==> config.mk <==
export PLATFORM = ihp-sg13g2
export DESIGN_NAME = msg_tx_arbiter
export DESIGN_NICKNAME = d
export VERILOG_FILES = /design/src/rtl/msg_comm_pkg.sv /design/src/rtl/rr_arbiter.sv /design/src/rtl/msg_tx_arbiter.sv
export SDC_FILE = /design/constraint.sdc
export NUM_CORES = 1
export LEC_CHECK = 0
export BUFFER_PORTS_ARGS = -buffer_cell sg13g2_buf_2
export CAP_MARGIN = 40
export CELL_PAD_IN_SITES_DETAIL_PLACEMENT = 1
export CELL_PAD_IN_SITES_GLOBAL_PLACEMENT = 1
export CORE_MARGIN = 25
export CORE_UTILIZATION = 25
export CTS_CLUSTER_DIAMETER = 60
export DETAILED_ROUTE_END_ITERATION = 12
export GPL_TIMING_DRIVEN = 1
export PLACE_DENSITY = 0.52
export SLEW_MARGIN = 20
export SYNTH_ARGS = -nofsm -noshare
export SYNTH_HDL_FRONTEND = slang
export SYNTH_HIERARCHICAL = 1
export SYNTH_SLANG_ARGS = --single-unit
==> constraint.sdc <==
create_clock -name clk_sys_i -period 4.8 [get_ports clk_sys_i]
set_clock_uncertainty 0.1 [all_clocks]
set_input_delay 0.72 -clock clk_sys_i [delete_from_list [all_inputs] [get_ports clk_sys_i]]
set_output_delay 0.72 -clock clk_sys_i [all_outputs]
set_load 0.02 [all_outputs]
==> src/rtl/msg_comm_pkg.sv <==
// msg_comm_pkg: shared FSM encoding, defaults and saturating counter helper for the message TX arbiter
package msg_comm_pkg;
    typedef enum logic [2:0] {IDLE, ARB, LOAD, LEN, WAIT_ACK, DONE, ERR, GAP} state_t;
    localparam int MAX_LEN_DEF = 256;
    localparam int GAP_CYCLES_DEF = 4;
    function automatic logic [15:0] sat_inc(input logic [15:0] v);
        return &v ? v : v + 16'd1;
    endfunction
endpackage

==> src/rtl/rr_arbiter.sv <==
// rr_arbiter: combinational round-robin pick of the first request at or after ptr
module rr_arbiter #(
    parameter int N = 4,
    parameter int IW = N > 1 ? $clog2(N) : 1
) (
    input  logic [N-1:0]  req,
    input  logic [IW-1:0] ptr,
    output logic [N-1:0]  gnt,
    output logic [IW-1:0] idx
);
    logic [N-1:0] rot;
    assign rot = N'({req, req} >> ptr);
    always_comb begin
        idx = '0;
        for (int i = N - 1; i >= 0; i--)
            if (rot[i]) idx = IW'((int'(ptr) + i) % N);
        gnt = |req ? N'(1) << idx : '0;
    end
endmodule

==> src/rtl/msg_tx_arbiter.sv <==
// msg_tx_arbiter: round-robin sharing of one slave message TX path between REQ_NUM requesters
module msg_tx_arbiter
    import msg_comm_pkg::*;
#(
    parameter int REQ_NUM     = 4,
    parameter int MAX_LEN     = MAX_LEN_DEF,
    parameter int ACK_TIMEOUT = 65535,
    parameter int GAP_CYCLES  = GAP_CYCLES_DEF
) (
    input  logic                  clk_sys_i,
    input  logic                  rst_n_i,
    input  logic [REQ_NUM-1:0]    req_vld_i,
    input  logic [16*REQ_NUM-1:0] req_len_i,
    input  logic [8*REQ_NUM-1:0]  src_data_i,
    input  logic [REQ_NUM-1:0]    src_vld_i,
    output logic [REQ_NUM-1:0]    src_rdy_o,
    output logic [REQ_NUM-1:0]    done_o,
    output logic [REQ_NUM-1:0]    err_o,
    output logic                  slave_tx_en_o,
    output logic [7:0]            slave_tx_data_o,
    output logic                  slave_tx_byte_num_en_o,
    output logic [15:0]           slave_tx_byte_num_o,
    input  logic                  slave_tx_ack_i,
    output logic                  busy_o
);
    localparam int IW = REQ_NUM > 1 ? $clog2(REQ_NUM) : 1;
    state_t state;
    logic [IW-1:0] rr_ptr, grant, arb_idx, ptr_nxt;
    logic [REQ_NUM-1:0] arb_gnt, grant_oh;
    logic [15:0] len, byte_cnt, to_cnt, gap_cnt, arb_len, byte_nxt, to_nxt, gap_nxt;
    logic xfer;
    rr_arbiter #(.N(REQ_NUM)) u_rr (
        .req(req_vld_i),
        .ptr(rr_ptr),
        .gnt(arb_gnt),
        .idx(arb_idx)
    );
    assign arb_len   = req_len_i[arb_idx*16 +: 16];
    assign grant_oh  = REQ_NUM'(1) << grant;
    assign ptr_nxt   = (int'(grant) == REQ_NUM - 1) ? '0 : grant + 1'b1;
    assign src_rdy_o = (state == LOAD && byte_cnt < len) ? grant_oh : '0;
    assign xfer      = |(src_rdy_o & src_vld_i);
    assign busy_o    = state != IDLE;
    assign byte_nxt  = sat_inc(byte_cnt);
    assign to_nxt    = sat_inc(to_cnt);
    assign gap_nxt   = sat_inc(gap_cnt);
    // done/err are raised on the transition so each pulse coincides with the DONE/ERR state
    always_ff @(posedge clk_sys_i) begin
        if (!rst_n_i) begin
            state                  <= IDLE;
            rr_ptr                 <= '0;
            grant                  <= '0;
            len                    <= '0;
            byte_cnt               <= '0;
            to_cnt                 <= '0;
            gap_cnt                <= '0;
            done_o                 <= '0;
            err_o                  <= '0;
            slave_tx_en_o          <= 1'b0;
            slave_tx_data_o        <= '0;
            slave_tx_byte_num_en_o <= 1'b0;
            slave_tx_byte_num_o    <= '0;
        end else begin
            slave_tx_en_o          <= xfer;
            slave_tx_data_o        <= xfer ? src_data_i[grant*8 +: 8] : slave_tx_data_o;
            slave_tx_byte_num_en_o <= state == LEN;
            slave_tx_byte_num_o    <= state == LEN ? len : '0;
            done_o                 <= '0;
            err_o                  <= '0;
            case (state)
                IDLE: if (|req_vld_i) state <= ARB;
                ARB: begin
                    grant    <= arb_idx;
                    len      <= arb_len;
                    byte_cnt <= '0;
                    to_cnt   <= '0;
                    if (!(|arb_gnt)) state <= IDLE;
                    else if (arb_len == '0 || arb_len > 16'(MAX_LEN)) begin
                        state <= ERR;
                        err_o <= arb_gnt;
                    end else state <= LOAD;
                end
                LOAD: if (xfer) begin
                    byte_cnt <= byte_nxt;
                    if (byte_nxt >= len) state <= LEN;
                end
                LEN: state <= WAIT_ACK;
                WAIT_ACK: if (slave_tx_ack_i) begin
                    state  <= DONE;
                    done_o <= grant_oh;
                end else begin
                    to_cnt <= to_nxt;
                    if (to_nxt >= 16'(ACK_TIMEOUT)) begin
                        state <= ERR;
                        err_o <= grant_oh;
                    end
                end
                DONE, ERR: begin
                    state   <= GAP;
                    gap_cnt <= '0;
                    rr_ptr  <= ptr_nxt;
                end
                GAP: begin
                    gap_cnt <= gap_nxt;
                    if (gap_nxt >= 16'(GAP_CYCLES)) state <= IDLE;
                end
                default: state <= IDLE;
            endcase
        end
    end
endmodule

==> results of run 1 <==
## sequential cells by signal, indices dropped and copies added, names as in the netlist
signal,cells
byte_cnt,16
done_o,4
err_o,4
gap_cnt,16
grant,2
len,16
rr_ptr,2
slave_tx_byte_num_en_o,1
slave_tx_byte_num_o,16
slave_tx_data_o,8
slave_tx_en_o,1
state,3
to_cnt,16
## layer usage
layer	routed length [um]	share of wire	up-vias
Metal5	16	0.00044	-
Metal1	-	-	3608
Metal3	16300	0.45	54
Metal2	19600	0.54	3196
Metal4	325	0.0090	2
## power groups by stage
| stage | registers, mW | logic (mW) | clock network (mW) |
|---|---|---|---|
| 3_5_place_dp | 1.34 | 0.712 | 0 |
| 4_1_cts | 1.33 | 0.716 | 0.815 |
| 2_1_floorplan | 1.31 | 0.546 | 0 |
| 5_1_grt | 1.34 | 0.792 | 0.851 |
| 6_report | 1.33 | 0.703 | 0.787 |
| 3_3_place_gp | 1.34 | 0.714 | 0 |
## logic make-up (layout without fill, tap and decap cells)
logic type                after synthesis  after routing  share of synthesized area
AOI/OAI and AO/OA                     248            248                      0.185
xor gates and xnor gates                7              7                    0.00762
buffers and inverters                 131            270                     0.0986
muxes                                  29             29                     0.0770
and+or+nand+nor                       371            371                      0.246
DFF                                   105            105                      0.386
other                                   1            105                   0.000544
## cell type report
type	instances	area [um^2]	area share
clock buffers	17	749	0.0482
clock inverters	7	38.1	0.00245
inverters	40	220	0.0141
multi-input cells	655	6870	0.442
flip-flops and latches	105	5140	0.331
tie cells	105	762	0.0490
repair buffers	206	1760	0.113
## critical path, stage by stage
cell	delay [ns]
buf_2	0.09
inv_1	0.06
a21o_1	0.11
a221oi_1	0.54
buf_2	0.32
mux4_1	0.28
nor4_1	0.20
nand2_1	0.10
xor2_1	0.11
a21oi_1	0.27
nor2b_1	0.17
o21ai_1	0.08
nor2_1	0.06
## stage by stage
| stage | setup slack, ns | hold WS (ns) | power, mW | utilization |
|---|---|---|---|---|
| 6_report | 1.76 | 0.201 | 2.82 | 0.298 |
| 5_1_grt | 1.53 | 0.220 | 2.98 | 0.298 |
| 4_1_cts | 1.76 | 0.203 | 2.86 | 0.298 |
| 3_5_place_dp | 1.42 | 0.197 | 2.05 | 0.282 |
| 3_3_place_gp | 1.46 | 0.188 | 2.06 | 0.282 |
| 2_1_floorplan | 2.29 | 0.177 | 1.85 | - |
## final timing paths
check	cells past startpoint	slack [ns]	start	end
hold / removal	2	0.20	slave_tx_data_o[0]	slave_tx_data_o[0]
setup / recovery	13	1.76	req_vld_i[1]	state[2]
hold reg to reg	2	0.20	slave_tx_data_o[0]	slave_tx_data_o[0]
setup reg to reg	13	1.86	rr_ptr[1]	state[2]
## placed cells by master, fill, tap and decap left out, drive strengths merged
| master | count |
|---|---|
| buf | 223 |
| dfrbpq | 105 |
| tiehi | 105 |
| a21oi | 103 |
| nand2 | 96 |
| o21ai | 83 |
| nor2 | 69 |
| inv | 47 |
| nor2b | 30 |
| nand2b | 30 |
| and2 | 27 |
| nor3 | 26 |
| a22oi | 26 |
| nand3 | 26 |
| mux4 | 25 |
| a21o | 20 |
| nor4 | 18 |
| nand4 | 16 |
| a221oi | 16 |
| and3 | 9 |
| or2 | 8 |
| and4 | 6 |
| nand3b | 5 |
| xnor2 | 4 |
| mux2 | 4 |
| xor2 | 3 |
| or3 | 3 |
| or4 | 2 |
==> results.py, run 1 <==
metrics = {
    "run_status": {
        "status": "finished with violations",
        "violations": "max-fanout violations",
    },
    "place": {
        "post-dp-hpwl_mm": 29.6,
        "place_congestion": 0.545,
        "post_dp_cell_area_um2": 14800,
        "portBuffers": 145,
        "dp.cells": 1111,
    },
    "sta": {
        "post-route-period-util": 0.633,
        "rsz0062_at_grt": "no",
        "fmax_mhz": 329,
        "drv_fanout": 1,
        "tns_ns": 0,
        "min_period_ns": 3.04,
        "setup_viol": 0,
        "slew_headroom": 0.733,
        "maxSlewViolCount": 0,
        "worstMarginPinSlew_ns": 0.669,
        "hold_viol_final": 0,
    },
    "synthesis": {
        "yosys.area.top_type": "dfrbpq_1",
        "yosys-top-cells-count": "dfrbpq_1, a21oi_1, nand2_1",
        "ys.flop_type": "dfrbpq_1",
        "synthCells": 892,
        "synth_cell_types": 41,
        "synth.top_cell.area_share": 0.386,
        "syn_area_um2": 13300,
        "synth.most_common_cell": "dfrbpq_1",
        "ys_warn_count": 4,
        "avgSynthCellArea_um2": 15.0,
        "yosys-top-cells-area": "dfrbpq_1, mux4_1, a21oi_1",
        "synth-seq-area-share": 0.386,
        "yosys_register_bits": 105,
    },
    "finish": {
        "nets": 1237,
        "drive_gt1_frac": 0.155,
        "stdcell_area_um2": 15500,
        "n_antenna_cell": 0,
        "final_cells": 1135,
        "syn_to_final_growth_pct": 16.6,
        "num-fill-cells": 3898,
    },
    "floorplanning": {
        "taps": 0,
        "io_pins": 146,
        "dieArea_um2": 78900,
        "core-area_um2": 52300,
        "die_x_um": 281,
        "die_h_um": 281,
        "core.rowCount": 60,
        "start_util": 0.255,
    },
    "clock_tree": {
        "holdBufCountCts": 0,
        "h-tree-depth": 4,
        "ctsResizeCount": 0,
        "cts_inserted_buffers": 17,
        "cts.sinks": 105,
        "cts_tree": "built",
        "cts_setup_buffers": 0,
        "cts_buffer_depth": 2,
        "clockRootBuffer": "buf_8",
        "clkTransAtPathRegs_ns": 0.03,
        "clkLatencyLatePin_ns": 0.31,
    },
    "drt": {
        "drc": 0,
        "vias": 6860,
        "dr.pass1.iters": 6,
        "via_per_inst": 6.04,
        "ant_nets": 0,
        "wl_per_cell_um": 31.9,
        "wirelength_mm": 36.2,
        "drt_iter0_drc": 300,
    },
    "grt": {
        "overflow": 0,
        "grt_max_degree": 17,
        "grt_use_total": 0.0605,
        "grt-busiest-layer": "Metal2",
        "grt_use_metal2": 0.148,
        "grt_pass1_vias": 7544,
        "grt_util_metal4": 0,
        "antenna_found_initial": 0,
        "grt_first_pass_wirelength_mm": 54.9,
        "grtUsagemetal3": 0.0984,
    },
    "pwr": {
        "seqPwrFrac": 0.471,
        "ir_drop_mv": 6.33,
        "switching_share": 0.271,
        "clockPowerShare": 0.279,
        "powerDensity_nw_per_um2": 181,
        "p_sw_uw": 764,
        "p_int_mw": 2.05,
        "comb_power_share": 0.250,
        "power_leakage_nw": 2250,
    },
    "worst_setup_path": {
        "crit_type": "input port to flip-flop",
        "worstSetupEndpointType": "flip-flop",
        "cp_data_required_time_ns": 4.89,
        "cp_data_arrival_time_ns": 3.12,
        "cp_max_fo": 7,
        "cp-start-kind": "input port",
    },
    "job": {
        "max_cap_violations": 0,
    },
    "hold_path": {
        "hp-class": "flip-flop to flip-flop",
    },
}
Power figures use the tool's default switching activity.
==> run 2: changes to the inputs <==
- ABC_AREA: default -> 1
- PLACE_DENSITY: 0.52 -> 0.54
- clock period: 4.8 -> 3.1 ns (I/O delays scaled with it)
==> results.py, run 2 <==
metrics = {
    "drt": {
        "ant_nets": 0,
        "via_per_inst": 5.46,
        "drt_iter0_drc": 358,
        "wl_metal3_mm": 14.6,
        "metal2Wirelength_mm": 18.1,
        "wirelength_mm": 33.1,
        "metal4WireLength_um": 452,
        "vias": 6684,
        "dr.pass1.iters": 4,
        "drc": 0,
        "wl_per_cell_um": 27.1,
    },
    "synthesis": {
        "yosys_register_bits": 105,
        "synth.most_common_cell": "nand2_1",
        "ys_warn_count": 4,
        "ys.flop_type": "dfrbpq_1",
        "avgSynthCellArea_um2": 13.2,
        "synth-seq-area-share": 0.420,
        "yosys-top-cells-count": "nand2_1, a21oi_1, dfrbpq_1",
        "yosys.area.top_type": "dfrbpq_1",
        "synthCells": 931,
        "synth.top_cell.area_share": 0.420,
        "yosys-top-cells-area": "dfrbpq_1, a21oi_1, nand2_1",
        "synth_cell_types": 34,
        "syn_area_um2": 12300,
    },
    "worst_setup_path": {
        "reg2reg_slack_ns": 0.47,
        "crit_type": "flip-flop to flip-flop",
        "cp_data_required_time_ns": 3.18,
        "worstSetupEndpointType": "flip-flop",
        "crit_start": "to_cnt[0]",
        "cp_max_fo": 6,
        "cp-start-kind": "flip-flop",
        "r2r-start": "to_cnt[0]",
        "cp_data_arrival_time_ns": 2.71,
    },
    "sta": {
        "hold_viol_final": 0,
        "min_period_ns": 2.63,
        "setup_viol": 0,
        "slew_headroom": 0.837,
        "maxSlewViolCount": 0,
        "worstMarginPinSlew_ns": 0.409,
        "fmax_mhz": 381,
        "drv_fanout": 1,
        "post-route-period-util": 0.847,
        "rsz0062_at_grt": "no",
        "tns_ns": 0,
    },
    "place": {
        "post-dp-hpwl_mm": 27.7,
        "portBuffers": 145,
        "dp.cells": 1200,
        "place_congestion": 0.558,
        "post_dp_cell_area_um2": 14400,
    },
    "clock_tree": {
        "cts_tree": "built",
        "cts_setup_buffers": 0,
        "cts.sinks": 105,
        "clockRootBuffer": "buf_8",
        "clkTransAtPathRegs_ns": 0.03,
        "h-tree-depth": 4,
        "clkLatencyLatePin_ns": 0.30,
        "cts_inserted_buffers": 17,
        "holdBufCountCts": 0,
        "ctsResizeCount": 0,
        "cts_buffer_depth": 2,
    },
    "hold_path": {
        "hp-class": "flip-flop to flip-flop",
        "min_from": "slave_tx_data_o[6]",
    },
    "finish": {
        "most-common-layout-cells": "buf_2, nand2_1, a21oi_1, dfrbpq_1, tiehi",
        "num-fill-cells": 3697,
        "syn_to_final_growth_pct": 24.0,
        "stdcell_area_um2": 15200,
        "final_util": 0.314,
        "n_antenna_cell": 0,
        "final_cells": 1224,
        "nets": 1326,
        "drive_gt1_frac": 0.196,
        "final_common_cell": "buf_2",
    },
    "floorplanning": {
        "dieArea_um2": 73700,
        "die_x_um": 271,
        "start_util": 0.253,
        "die_h_um": 271,
        "taps": 0,
        "core-area_um2": 48400,
        "core.rowCount": 58,
        "io_pins": 146,
    },
    "run_status": {
        "violations": "max-fanout violations",
        "status": "finished with violations",
    },
    "grt": {
        "overflow": 0,
        "grt_first_pass_wirelength_mm": 50.0,
        "antenna_found_initial": 0,
        "grt_use_total": 0.0600,
        "grt_max_degree": 17,
        "grt_pass1_vias": 7267,
    },
    "pwr": {
        "ir_drop_mv": 7.26,
        "seqPwrFrac": 0.423,
        "powerDensity_nw_per_um2": 360,
        "power_leakage_nw": 2020,
        "switching_share": 0.339,
        "clockPowerShare": 0.221,
        "p_int_mw": 3.61,
        "finalPower_mw": 5.47,
        "p_sw_mw": 1.86,
        "comb_power_share": 0.356,
    },
    "job": {
        "max_cap_violations": 0,
    },
}
-- run 2: cell types whose count changed after synthesis, moves of 21 or more --
cell / change
nor2_1: +37
nand2_1: +44
nand2_2: +36
mux4_1: -25
nand2b_1: -21
nor2b_1: -25
inv_1: +57
-- run 2: worst paths after layout --
check	endpoint	cells past startpoint
setup / recovery	state[1]	26
setup reg to reg	state[1]	26
hold reg to reg	slave_tx_data_o[6]	2
hold / removal	slave_tx_data_o[6]	2
-- run 2: metal layers --
layer | vias up | GRT usage | share of wire
Metal1 | 3638 | - | -
Metal3 | 46 | 0.0960 | 0.44
Metal5 | - | 0 | 0
Metal4 | 0 | 0.00106 | 0.014
Metal2 | 3000 | 0.148 | 0.55
-- run 2: cell type report --
class | count | area, um^2 | area share
clock buffer | 17 | 749 | 0.0493
timing repair buffer | 212 | 1810 | 0.119
clock inverter | 7 | 38.1 | 0.00251
multi-input combinational | 676 | 6130 | 0.403
sequential | 105 | 5140 | 0.338
inverter | 102 | 570 | 0.0375
tie | 105 | 762 | 0.0501
-- run 2: logic make-up (layout without fill, tap and decap cells) --
family	after synthesis	in the layout	share of synthesized area
other cells	1	105	0.000592
flops	105	105	0.420
simple gates	387	387	0.268
compound gates	268	268	0.207
buf+inv	149	338	0.0798
xor+xnor	21	21	0.0249
-- run 2: metrics by stage --
| step | setup WS [ns] | hold slack, ns |
|---|---|---|
| after floorplan | 0.842 | 0.182 |
| after global placement | 0.383 | 0.180 |
| after detailed placement | 0.350 | 0.185 |
| after CTS | 0.419 | 0.194 |
| after global routing | 0.111 | 0.210 |
| final | 0.474 | 0.187 |
-- run 2: power by group through the flow --
stage	Sequential [mW]	Clock, mW	Combinational [mW]
finish	2.32	1.21	1.95
global route	2.34	1.30	2.24
CTS	2.32	1.24	1.99
detailed placement	2.34	0	1.98
global placement	2.33	0	1.97
floorplan	2.28	0	1.38
-- run 2: critical path, cell delays in order, from the launching register on --
cell      delay [ns]
dfrbpq_1        0.21
nand2_2         0.07
nor2b_2         0.09
nand2_2         0.07
nor2b_2         0.08
nand2_2         0.06
nor2b_2         0.08
nand2_2         0.07
nor2b_2         0.08
nand2_2         0.07
nor2b_2         0.08
nand2_2         0.07
nor2b_2         0.08
nand2_2         0.08
nor2_2          0.09
nand2_2         0.11
buf_1           0.15
o21ai_1         0.08
nand4_1         0.14
nor2_1          0.13
nand2_2         0.08
nand2_1         0.05
nand2_2         0.05
a21oi_2         0.10
nand2_2         0.08
nand2_1         0.04
nor2b_2         0.09
==> run 3: changes to the inputs <==
- ABC_AREA: 1 -> 0
- clock period: 3.1 -> 2.3 ns (I/O delays scaled with it)
==> results.py, run 3 (same netlist as run 1, synthesis figures left out) <==
metrics = {
    "grt": {
        "grt_max_degree": 17,
        "overflow": 0,
        "antenna_found_initial": 0,
        "grt_use_total": 0.0604,
        "grt_first_pass_wirelength_mm": 55.3,
        "grt_pass1_vias": 7658,
    },
    "sta": {
        "drv_fanout": 1,
        "hold_viol_final": 0,
        "fmax_mhz": 457,
        "hold-worst-slack_ns": 0.193,
        "slew_headroom": 0.809,
        "setup_viol": 0,
        "rsz0062_at_grt": "yes",
        "post-route-period-util": 0.951,
        "min_period_ns": 2.19,
        "maxSlewViolCount": 0,
        "worstMarginPinSlew_ns": 0.480,
    },
    "pwr": {
        "powerDensity_nw_per_um2": 372,
        "power_leakage_nw": 2220,
        "ir_drop_mv": 4.81,
        "finalPower_mw": 6.04,
    },
    "drt": {
        "drc": 0,
        "ant_nets": 0,
        "via_per_inst": 5.88,
        "wirelength_mm": 36.7,
        "dr.pass1.iters": 4,
        "drt_iter0_drc": 274,
        "vias": 7068,
        "wl_per_cell_um": 30.5,
    },
    "run_status": {
        "violations": "max-fanout violations",
        "status": "finished with violations",
    },
    "finish": {
        "syn_to_final_growth_pct": 21.6,
        "multi_input_area_um2": 6920,
        "final_common_cell": "buf_2",
        "most-common-layout-cells": "buf_2, buf_1, tiehi, a21oi_1, dfrbpq_1",
        "num-fill-cells": 3876,
        "n_antenna_cell": 0,
        "regArea_um2": 5160,
        "nets": 1304,
        "drive_gt1_frac": 0.171,
    },
    "clock_tree": {
        "clockRootBuffer": "buf_8",
        "holdBufCountCts": 0,
        "cts.sinks": 105,
        "cts_inserted_buffers": 17,
        "cts_buffer_depth": 2,
        "h-tree-depth": 4,
        "clkLatencyLatePin_ns": 0.31,
        "clkTransAtPathRegs_ns": 0.03,
        "cts_tree": "built",
    },
    "place": {
        "portBuffers": 145,
        "post-dp-hpwl_mm": 30.0,
        "place_congestion": 0.546,
    },
    "floorplanning": {
        "taps": 0,
        "io_pins": 146,
        "die_x_um": 281,
        "core.rowCount": 60,
        "core-area_um2": 52300,
        "start_util": 0.255,
        "die_h_um": 281,
        "dieArea_um2": 78900,
    },
    "job": {
        "max_cap_violations": 0,
    },
    "worst_setup_path": {
        "critPathBufInv": 3,
        "cp_max_fo": 8,
        "cp_data_required_time_ns": 2.40,
        "cp_data_arrival_time_ns": 2.28,
        "crit_type": "flip-flop to flip-flop",
        "critPathMaxStageDelay_ns": 0.28,
        "cp-start-kind": "flip-flop",
        "cp_top_family": "simple AND/OR/NAND/NOR gates",
        "path_cells": "nand2_2 > and2_1 > a221oi_1 > buf_2 > buf_16 > mux4_1 > or4_1 > nor4_2 > a21oi_2 > buf_8 > nor2b_1 > o21ai_1 > nor2_1",
        "crit_slowest_cell": "a221oi_1",
        "worstSetupEndpointType": "flip-flop",
    },
    "hold_path": {
        "hp-class": "input port to flip-flop",
    },
}
run 3: changes by cell type in the layout (fill, tap and decap cells not counted), sizes merged, moves of 21 or more:
cell    before  now
buf        229  290
mux4         0   25
nor2       114   69
nand2b       9   30
nand2      176   96
inv        109   47
run 3: path summary, 6_finish.rpt:
check,startpoint,end,slack [ns],depth (start not counted)
worst max-delay path,rr_ptr[0],state[2],0.11,13
worst min-delay path,rst_n_i,byte_cnt[15],0.19,2
worst max register to register,rr_ptr[0],state[2],0.11,13
worst min register to register,slave_tx_data_o[6],slave_tx_data_o[6],0.20,2
run 3: repair_timing:
item	4_1_cts	5_1_grt
resized for setup	4	18
pin swaps	2	10
gates cloned	0	0
setup buffers	3	16
endpoints found under the hold margin	0	0
endpoints found under the setup margin	6	6
run 3: worst reg2reg max path: cells and delay by family (launching register included):
family | cells | stage delay, ns
compound gates | 3 | 0.47
buf+inv | 3 | 0.39
flops | 1 | 0.21
mux | 1 | 0.23
simple gates | 6 | 0.67
run 3: power by group:
| part | switching [mW] | total [mW] | internal [mW] |
|---|---|---|---|
| combinational | 0.966 | 1.65 | 0.688 |
| clock | 0.589 | 1.64 | 1.05 |
| sequential | 0.0873 | 2.74 | 2.66 |
| total | 1.64 | 6.04 | 4.40 |
run 3: layer usage:
layer   wire length [um]  up-vias  track usage
Metal3             16300       78       0.0970
Metal2             19500     3243        0.149
Metal1                 -     3745            -
Metal5                11        -            0
Metal4               916        2     0.000906
run 3: stage by stage:
stage | TNS (ns) | setup WS, ns | instance area (um^2) | util | std cells
6_report | 0 | 0.113 | 16200 | 0.310 | 1202
5_1_grt | -0.175 | -0.0847 | 16200 | 0.310 | 1202
4_1_cts | 0 | 0.00104 | 16000 | 0.306 | 1187
3_5_place_dp | -0.781 | -0.217 | 15200 | 0.290 | 1160
3_3_place_gp | -0.641 | -0.193 | 15200 | 0.290 | 1160
2_1_floorplan | 0 | 0.160 | 14100 | - | 996
run 3: layout make-up:
class                      instances  share of cell area
timing repair buffer             273               0.146
tie                              105              0.0470
sequential                       105               0.318
inverter                          40              0.0135
multi-input combinational        655               0.427
clock inverter                     7             0.00235
clock buffer                      17              0.0462
